--- src/rtl/dff_shift_sequencer.sv ---
// Parallel-in/serial-out sequencer: captures a word on start and shifts it out
// one bit per clock in the captured direction, reporting busy, bit index and done.
module dff_shift_sequencer #(
   parameter int WIDTH = 4,
   parameter int CW    = 2
) (
   input  logic             C,
   input  logic             RE,
   input  logic             start,
   input  logic [WIDTH-1:0] din,
   input  logic             dir,
   input  logic             en,
   output logic             sout,
   output logic             busy,
   output logic             done,
   output logic [CW-1:0]    cnt
);

   typedef enum logic [1:0] {
      ST_IDLE  = 2'd0,
      ST_SHIFT = 2'd1,
      ST_DONE  = 2'd2
   } state_t;

   localparam logic [CW-1:0] LAST_IDX = CW'(WIDTH - 1);
   localparam logic [CW-1:0] ONE_IDX  = CW'(1);

   state_t           state_q, state_d;
   logic [WIDTH-1:0] shreg_q, shreg_d;
   logic             dir_q, dir_d;
   logic [CW-1:0]    cnt_q, cnt_d;

   // State and datapath registers with synchronous reset
   always_ff @(posedge C) begin
      if (RE) begin
         state_q <= ST_IDLE;
         shreg_q <= {WIDTH{1'b0}};
         dir_q   <= 1'b0;
         cnt_q   <= {CW{1'b0}};
      end else begin
         state_q <= state_d;
         shreg_q <= shreg_d;
         dir_q   <= dir_d;
         cnt_q   <= cnt_d;
      end
   end

   // Next-state logic: capture in IDLE, shift toward the output end in SHIFT
   always_comb begin
      state_d = state_q;
      shreg_d = shreg_q;
      dir_d   = dir_q;
      cnt_d   = cnt_q;
      case (state_q)
         ST_IDLE: begin
            if (start) begin
               shreg_d = din;
               dir_d   = dir;
               cnt_d   = {CW{1'b0}};
               state_d = ST_SHIFT;
            end else begin
               state_d = ST_IDLE;
            end
         end
         ST_SHIFT: begin
            if (en) begin
               if (cnt_q == LAST_IDX) begin
                  shreg_d = {WIDTH{1'b0}};
                  cnt_d   = {CW{1'b0}};
                  state_d = ST_DONE;
               end else begin
                  shreg_d = dir_q ? (shreg_q >> 1) : (shreg_q << 1);
                  cnt_d   = cnt_q + ONE_IDX;
               end
            end else begin
               state_d = ST_SHIFT;
            end
         end
         ST_DONE: begin
            cnt_d   = {CW{1'b0}};
            state_d = ST_IDLE;
         end
         default: begin
            shreg_d = {WIDTH{1'b0}};
            dir_d   = 1'b0;
            cnt_d   = {CW{1'b0}};
            state_d = ST_IDLE;
         end
      endcase
   end

   // Outputs decoded from registered state only
   always_comb begin
      sout = 1'b0;
      busy = 1'b0;
      done = 1'b0;
      cnt  = {CW{1'b0}};
      case (state_q)
         ST_SHIFT: begin
            busy = 1'b1;
            sout = dir_q ? shreg_q[0] : shreg_q[WIDTH-1];
            cnt  = cnt_q;
         end
         ST_DONE: begin
            done = 1'b1;
         end
         ST_IDLE: begin
            busy = 1'b0;
         end
         default: begin
            done = 1'b0;
         end
      endcase
   end

endmodule

--- config.mk ---
export PLATFORM = ihp-sg13g2
export DESIGN_NAME = dff_shift_sequencer
export DESIGN_NICKNAME = d
export VERILOG_FILES = /design/src/rtl/dff_shift_sequencer.sv
export SDC_FILE = /design/constraint.sdc
export NUM_CORES = 1
export LEC_CHECK = 0
export ABC_CLOCK_PERIOD_IN_PS = 1700
export BUFFER_PORTS_ARGS = -buffer_cell sg13g2_buf_4
export CORE_AREA = 20 20 83 86
export CTS_BUF_LIST = sg13g2_buf_4 sg13g2_buf_8 sg13g2_buf_16
export CTS_CLUSTER_SIZE = 5
export DETAILED_ROUTE_END_ITERATION = 16
export DIE_AREA = 0 0 103 106
export GPL_ROUTABILITY_DRIVEN = 0
export HOLD_SLACK_MARGIN = 0.02
export PLACE_DENSITY = 0.51
export SYNTH_ARGS = -nofsm -noshare
export SYNTH_HDL_FRONTEND = slang
export SYNTH_SLANG_ARGS = --single-unit
--- constraint.sdc ---
create_clock -name C -period 1.7 [get_ports C]
set_input_delay 0.34 -clock C [delete_from_list [all_inputs] [get_ports C]]
set_output_delay 0.34 -clock C [all_outputs]
set_load 0.05 [all_outputs]
== Word level (Yosys, flattened, before mapping) ==
Cells that the tools add are included.

* Flip-flop bits (word level): 9
* Output and inout port bits: 5
* Logic and storage cells: 38

* $add $sub $neg: 1
* Eq/ne operators: 6
* Mux-type cells: 20
* Bitwise logic cells: 2
* Reduce and logical (&&, ||, !) cells: 5

{| class="wikitable"
|+ Operator list
! cell !! number
|-
| $mux W4 || 4
|-
| $mux W2 || 6
|-
| $pmux W4 S3 || 1
|-
| $pmux W2 S2 || 2
|-
| $mux W1 || 6
|-
| $eq A2 B2 Y1 const B || 2
|-
| $ne A2 B2 Y1 const B || 2
|-
| $reduce_and A2 Y1 || 2
|-
| $ne A3 B3 Y1 const B || 1
|-
| $reduce_and A3 Y1 || 1
|-
| $add A2 B1 Y2 const B || 1
|-
| $eq A2 B1 Y1 const B || 1
|-
| $logic_not A2 Y1 || 1
|-
| $not A1 Y1 || 2
|-
| $pmux W1 S2 || 1
|-
| $reduce_or A2 Y1 || 1
|}

== Depth between registers and ports, before layout ==
Gate-level depths: netlist (run 1).

* Depth in word-level cells: 4
* Depth in mapped cells: 5
* Depth with buffers taken out: 4

== Worst setup path after synthesis (run 1) ==
OpenSTA, ideal clock, no wires.

* Kind: register to output
* Start point: register state_q[1]
* End point: output cnt[0]
* Arrival time: 0.749 ns
* Data required time: 1.360 ns
* Setup slack: 0.611 ns
* Stages on the path, launching flop included: 3
* Path buffers: 0
* Cell sequence: dfrbpq_1 -> nor2b_2 -> and2_1

* Cells in the longest elaborated chain, start to end: 2

{| class="wikitable"
|+ RTL lines
! what !! line !! text
|-
| from (decl) || 28 || <nowiki>state_t state_q, state_d;</nowiki>
|-
| from (signal assigned) || 41 || <nowiki>state_q <= state_d;</nowiki>
|-
| $eq A2 B1 Y1 || 98 || <nowiki>case (state_q)</nowiki>
|-
| $mux W2 || 98 ||
|-
| to (decl) || 16 || <nowiki>output logic [CW-1:0] cnt</nowiki>
|}

No other way between the ends.

== Final worst setup path (run 1) ==
* Start point: register dir_q
* End point: output sout

* Cells in the longest elaborated chain, start to end: 2

{| class="wikitable"
|+ RTL lines
! what !! line !! text
|-
| from (decl) || 30 || <nowiki>logic dir_q, dir_d;</nowiki>
|-
| from (signal assigned) || 43 || <nowiki>dir_q <= dir_d;</nowiki>
|-
| $mux W1 || 101 || <nowiki>sout = dir_q ? shreg_q[0] : shreg_q[WIDTH-1];</nowiki>
|-
| $mux W1 || 98 ||
|-
| to (decl) || 13 || <nowiki>output logic sout,</nowiki>
|}

No other way between the ends.

==> results.sh, run 1 <==
export IMPL_status="complete, no violations"
export IMPL_synth_area_per_cell_sq_um=16.2
export IMPL_pwr_share_comb_pct=15.3
export IMPL_netlist_area_leader_share_pct=46.1
export IMPL_syn_area_sq_um=956
export IMPL_initial_utilization_pct=25.3
export IMPL_internal_power_uw=410
export IMPL_track_usage_pct=2.75
export IMPL_fin_crit_sh_pct=68.3
export IMPL_hpwl_microns=1490
export IMPL_dr_pass1_iters=4
export IMPL_cts_num_sinks=9
export IMPL_die_height_microns=106
export IMPL_synth_cell_type_count=18
export IMPL_synth_cells=59
export IMPL_grt_overflow=0
export IMPL_ys_seq_area_share_pct=46.1
export IMPL_dp_cells=80
export IMPL_io_buffers=13
export IMPL_final_layout_size_suffix_gt1_share_pct=21.4
export IMPL_area_growth_pct=30.2
export IMPL_final_antenna_net_count=0
export IMPL_cp_required_ps=1360
export IMPL_rsz0062_at_grt="false"
export IMPL_rows=16
export IMPL_cp_end_kind="primary output"
export IMPL_crit_chain="mux2_1 > and2_1 > buf_4"
export IMPL_peakVddDrop_v=0.00215
export IMPL_postCtsHoldBufs=0
export IMPL_final_common_cell="buf_4"
export IMPL_slowest_stage="dfrbpq_1"
export IMPL_antenna_found_initial=0
export IMPL_grt_max_degree=9
export IMPL_grt_pass1_vias=499
export IMPL_cp_arrival_ps=820
export IMPL_cts_clk_slew_worst_paths_ps=40
export IMPL_tapCellCount=0
export IMPL_crit_fanout=7
export IMPL_design_die_area_sq_um=10900
export IMPL_fin_crit_ps=1160
export IMPL_maxSlewViolCount=0
export IMPL_die_x_microns=103
export IMPL_ios=14
export IMPL_synthTopCellsByArea="dfrbpq_1, mux2_1, a221oi_1"
export IMPL_cts_made_buffers=3
export IMPL_worstSkewPairLatency_ps=170
export IMPL_synth_largest_area_cell="dfrbpq_1"
export IMPL_layout_setup_ws_ps=538
export IMPL_finalHoldViolCount=0
export IMPL_core_area_sq_um=3770
export IMPL_seqPwrFrac_pct=61.3
export IMPL_cts_setup_buffers=0
export IMPL_fin_area_sq_um=1240
export IMPL_setup_tns_ps=0
export IMPL_via_per_inst=5.60
export IMPL_skew_ps=3.53
export IMPL_htreeDepth=1
export IMPL_tightest_slew_ps=210
export IMPL_cts_resized=0
export IMPL_timing_fmax_ghz=0.861
export IMPL_synth_seq_cells=9
export IMPL_drv_fanout=0
export IMPL_stdcell_count=84
export IMPL_drc=0
export IMPL_cts_buffer_depth=2
export IMPL_path_class="reg -> out"
export IMPL_switching_share_pct=19.7
export IMPL_utilization_pct=33.0
export IMPL_dp_worst_setup_slack_ps=704
export IMPL_ys_warn_count=1
export IMPL_grt_pass1_wl_microns=3090
export IMPL_p_leak_nw=162
export IMPL_p_sw_uw=100
export IMPL_cpPeakStageDelay_ps=270
export IMPL_max_slew_margin_rel_pct=91.6
export IMPL_placedInstanceArea_sq_um=1200
export IMPL_wire_per_inst_microns=21.9
export IMPL_via_count=470
export IMPL_tritoncts="built"
export IMPL_layout_common_cells="buf_4, dfrbpq_1, tiehi"
export IMPL_hp_class="reg -> reg"
export IMPL_drt_total_wl_microns=1840
export IMPL_maxCapViolCount=0
export IMPL_power_density_nw_per_um2=410
export IMPL_root_buffer="buf_4"
export IMPL_antenna_cells=0
export IMPL_setup_viol=0
export IMPL_clkPwrFrac_pct=23.4
export IMPL_startpoint_type="flip-flop"
export IMPL_fin_nets=94
export IMPL_drtIter0Drc=49
sequential cells by signal, indices dropped and copies added (netlist names):
| register | cells |
|---|---|
| shreg_q | 4 |
| cnt_q | 2 |
| state_q | 2 |
| dir_q | 1 |
final timing paths:
check                  start    endpoint  slack, ps  cells after the start
hold / removal      cnt_q[1]    cnt_q[1]        300                      2
hold reg to reg     cnt_q[1]    cnt_q[1]        300                      2
setup reg to reg  state_q[0]  shreg_q[0]        770                      4
setup / recovery       dir_q        sout        540                      3
Yosys cell counts:
cell and count:
dfrbpq_1 9, nor2_1 7, mux2_1 5, nor2b_1 5, nor3_1 5, a21oi_1 4
a221oi_1 4, and2_1 4, o21ai_1 4, nand2_1 3, nand2b_1 2, a22oi_1 1
and2_2 1, buf_1 1, buf_4 1, nand3b_1 1, nor2b_2 1, tiehi 1
routing by layer:
layer,wire [microns],global-route usage (%),vias up,part of all wire [%]
Metal1,-,-,258,-
Metal2,959,6.80,207,52
Metal3,876,4.51,5,48
Metal4,4,0,0,0.22
Metal5,0,0,-,0
cells by family (layout without fill, tap and decap cells):
kind of cell	after synthesis	in the layout	synth area share [%]
buffers and inverters	2	19	2.28
other	1	9	0.759
AOI/OAI and AO/OA	13	13	14.8
DFF	9	9	46.1
and+or+nand+nor	29	29	26.6
muxes	5	5	9.49
critical path: cells and delay by family, from the launching register on:
family	cells	cell delay, ps
buf+inv	1	100
flops	1	270
mux	1	200
simple gates	1	80
area by class of cell:
type / instances / area [sq um]
Fill cell: 264 / 2530
Multi-Input combinational cell: 47 / 486
Sequential cell: 9 / 441
Timing Repair Buffer: 15 / 203
Tie cell: 9 / 65.3
Clock buffer: 3 / 43.5
Clock inverter: 1 / 5.44
metrics by stage:
stage	hold WS, ps	total power, mW
floorplan	271	0.368
global placement	290	0.395
detailed placement	288	0.394
CTS	299	0.513
global route	310	0.531
finish	295	0.510
power groups by stage:
stage	sequential, mW	clock (mW)	combinational (mW)
floorplan	0.313	0	0.0552
global placement	0.317	0	0.0782
detailed placement	0.316	0	0.0779
CTS	0.313	0.122	0.0781
global route	0.314	0.131	0.0857
finish	0.313	0.119	0.0780
Note: power is estimated with default switching activity, not from simulation.
==> inputs of run 2 (changes only) <==
--- a/config.mk
+++ b/config.mk
@@ -5,7 +5,7 @@
 export SDC_FILE = /design/constraint.sdc
 export NUM_CORES = 1
 export LEC_CHECK = 0
-export ABC_CLOCK_PERIOD_IN_PS = 1700
+export ABC_CLOCK_PERIOD_IN_PS = 1000
 export BUFFER_PORTS_ARGS = -buffer_cell sg13g2_buf_4
 export CORE_AREA = 20 20 83 86
 export CTS_BUF_LIST = sg13g2_buf_4 sg13g2_buf_8 sg13g2_buf_16
@@ -14,7 +14,7 @@
 export DIE_AREA = 0 0 103 106
 export GPL_ROUTABILITY_DRIVEN = 0
 export HOLD_SLACK_MARGIN = 0.02
-export PLACE_DENSITY = 0.51
+export PLACE_DENSITY = 0.53
 export SYNTH_ARGS = -nofsm -noshare
 export SYNTH_HDL_FRONTEND = slang
 export SYNTH_SLANG_ARGS = --single-unit
==> constraint.sdc (replaced) <==
create_clock -name C -period 1 [get_ports C]
set_input_delay 0.2 -clock C [delete_from_list [all_inputs] [get_ports C]]
set_output_delay 0.2 -clock C [all_outputs]
set_load 0.05 [all_outputs]
==> run 2 against run 1 <==
- cell area rose by 5.0%
- highest routed layer unchanged
- critical endpoint is now cnt[0]
- largest cell class unchanged
- worst hold slack worse by 110 ps
- global-route usage barely moved
- clock skew increased by 2.0 ps
- clock power increased by 68%
- wire length grew 10%
- sequential power rose by 71%
- via count up 4.3%
- critical path type unchanged
- count of clock-buffer cells in the layout unchanged
- combinational power increased by 82%
==> results.sh, run 2 (same netlist as run 1, synthesis figures left out) <==
export IMPL_status="complete, no violations"
export IMPL_timing_fmax_ghz=1.02
export IMPL_fin_nets=98
export IMPL_stdcell_count=88
export IMPL_final_antenna_net_count=0
export IMPL_cts_made_buffers=3
export IMPL_max_slew_margin_rel_pct=91.7
export IMPL_drv_fanout=0
export IMPL_reg_top3="shreg_q: 4 flops, cnt_q: 2 flops, state_q: 2 flops"
export IMPL_metal4_usage_pct=0
export IMPL_peakVddDrop_v=0.00302
export IMPL_grt_pass1_vias=518
export IMPL_cts_buffer_depth=2
export IMPL_ios=14
export IMPL_tightest_slew_ps=207
export IMPL_initial_utilization_pct=25.3
export IMPL_htreeDepth=1
export IMPL_largest_register="shreg_q"
export IMPL_path_class="reg -> out"
export IMPL_final_layout_size_suffix_gt1_share_pct=23.9
export IMPL_startpoint_type="flip-flop"
export IMPL_slowest_stage="dfrbpq_2"
export IMPL_drc=0
export IMPL_io_buffers=13
export IMPL_track_usage_pct=2.72
export IMPL_cts_num_sinks=9
export IMPL_via_count=490
export IMPL_rr_worst_depth=5
export IMPL_grt_overflow=0
export IMPL_grt_pass1_wl_microns=3130
export IMPL_setup_viol=0
export IMPL_wire_per_inst_microns=23.1
export IMPL_fin_crit_ps=976
export IMPL_setup_tns_ps=0
export IMPL_p_leak_nw=159
export IMPL_worstSkewPairLatency_ps=170
export IMPL_use_metal2_pct=6.16
export IMPL_finalHoldViolCount=0
export IMPL_root_buffer="buf_4"
export IMPL_tapCellCount=0
export IMPL_use_metal3_pct=4.87
export IMPL_skew_ps=5.51
export IMPL_crit_fanout=6
export IMPL_cp_end_kind="primary output"
export IMPL_cp_arrival_ps=780
export IMPL_rows=16
export IMPL_layout_common_cells="buf_4, tiehi, nor2_1"
export IMPL_busiest_layer="Metal2"
export IMPL_crit_chain="nor2b_2 > and2_1 > buf_8"
export IMPL_core_area_sq_um=3770
export IMPL_fin_crit_sh_pct=97.6
export IMPL_rsz0062_at_grt="true"
export IMPL_power_density_nw_per_um2=672
export IMPL_cpPeakStageDelay_ps=210
export IMPL_die_x_microns=103
export IMPL_dr_pass1_iters=4
export IMPL_area_growth_pct=36.6
export IMPL_final_common_cell="buf_4"
export IMPL_via_per_inst=5.57
export IMPL_maxCapViolCount=0
export IMPL_maxSlewViolCount=0
export IMPL_antenna_cells=0
export IMPL_design_die_area_sq_um=10900
export IMPL_total_power_uw=877
export IMPL_tritoncts="built"
export IMPL_hp_class="in -> reg"
export IMPL_largest_reg_flops=4
export IMPL_cts_clk_slew_worst_paths_ps=40
export IMPL_critical_path_top_delay_family="simple AND/OR/NAND/NOR gates"
export IMPL_die_height_microns=106
export IMPL_grt_max_degree=9
export IMPL_crit_cells=3
export IMPL_cp_required_ps=800
export IMPL_dp_cells=80
export IMPL_hpwl_microns=1620
export IMPL_cp_buffers_inverters=1
export IMPL_drtIter0Drc=54
export IMPL_whs_path_depth=2
export IMPL_antenna_found_initial=0
export IMPL_drt_total_wl_microns=2030
export IMPL_postCtsHoldBufs=0
[run 2: changes by cell type in the layout (fill, tap and decap cells not counted)]
cell and delta:
dfrbpq_1 -3, dfrbpq_2 +3, buf_4 -3, buf_1 +4
buf_8 +3
[run 2: cell type report]
type                    instances  area, sq um
fillers                       261         2470
multi-input cells              47          486
flip-flops and latches          9          446
repair buffers                 19          259
tie cells                       9         65.3
clock buffers                   3         43.5
clock inverters                 1         5.44
[run 2: worst paths after layout]
path                   start          to  slack, ps
setup reg to reg  state_q[0]  shreg_q[1]         90
hold reg to reg     cnt_q[1]    cnt_q[1]        300
hold / removal            RE       dir_q        180
setup / recovery  state_q[0]      cnt[0]         20
[run 2: stage by stage]
step	instance area [sq um]	hold WS [ps]	utilization (%)	setup slack, ps
2_1_floorplan	1010	271	-	51.1
4_1_cts	1270	179	33.7	6.92
3_5_place_dp	1200	288	31.7	109
3_3_place_gp	1200	289	31.7	115
5_1_grt	1310	181	34.6	-19.8
6_report	1310	182	34.6	23.9
[run 2: where the power goes]
part | internal, mW | total, mW | switching, mW
sequential | 0.519 | 0.535 | 0.0155
combinational | 0.0742 | 0.142 | 0.0681
clock | 0.113 | 0.200 | 0.0872
total | 0.706 | 0.877 | 0.171
[run 2: routing by layer]
| metal | share of wire, % | routed length, microns |
|---|---|---|
| Metal5 | 0 | 0 |
| Metal3 | 47 | 947 |
| Metal4 | 2.4 | 48 |
| Metal2 | 51 | 1040 |
[run 2: what timing repair did]
action | 4_1_cts | 5_1_grt
hold endpoints to repair | 0 | 0
endpoints found under the setup margin | 3 | 3
pin swaps | 0 | 3
resized for setup | 3 | 3
setup buffers | 3 | 1
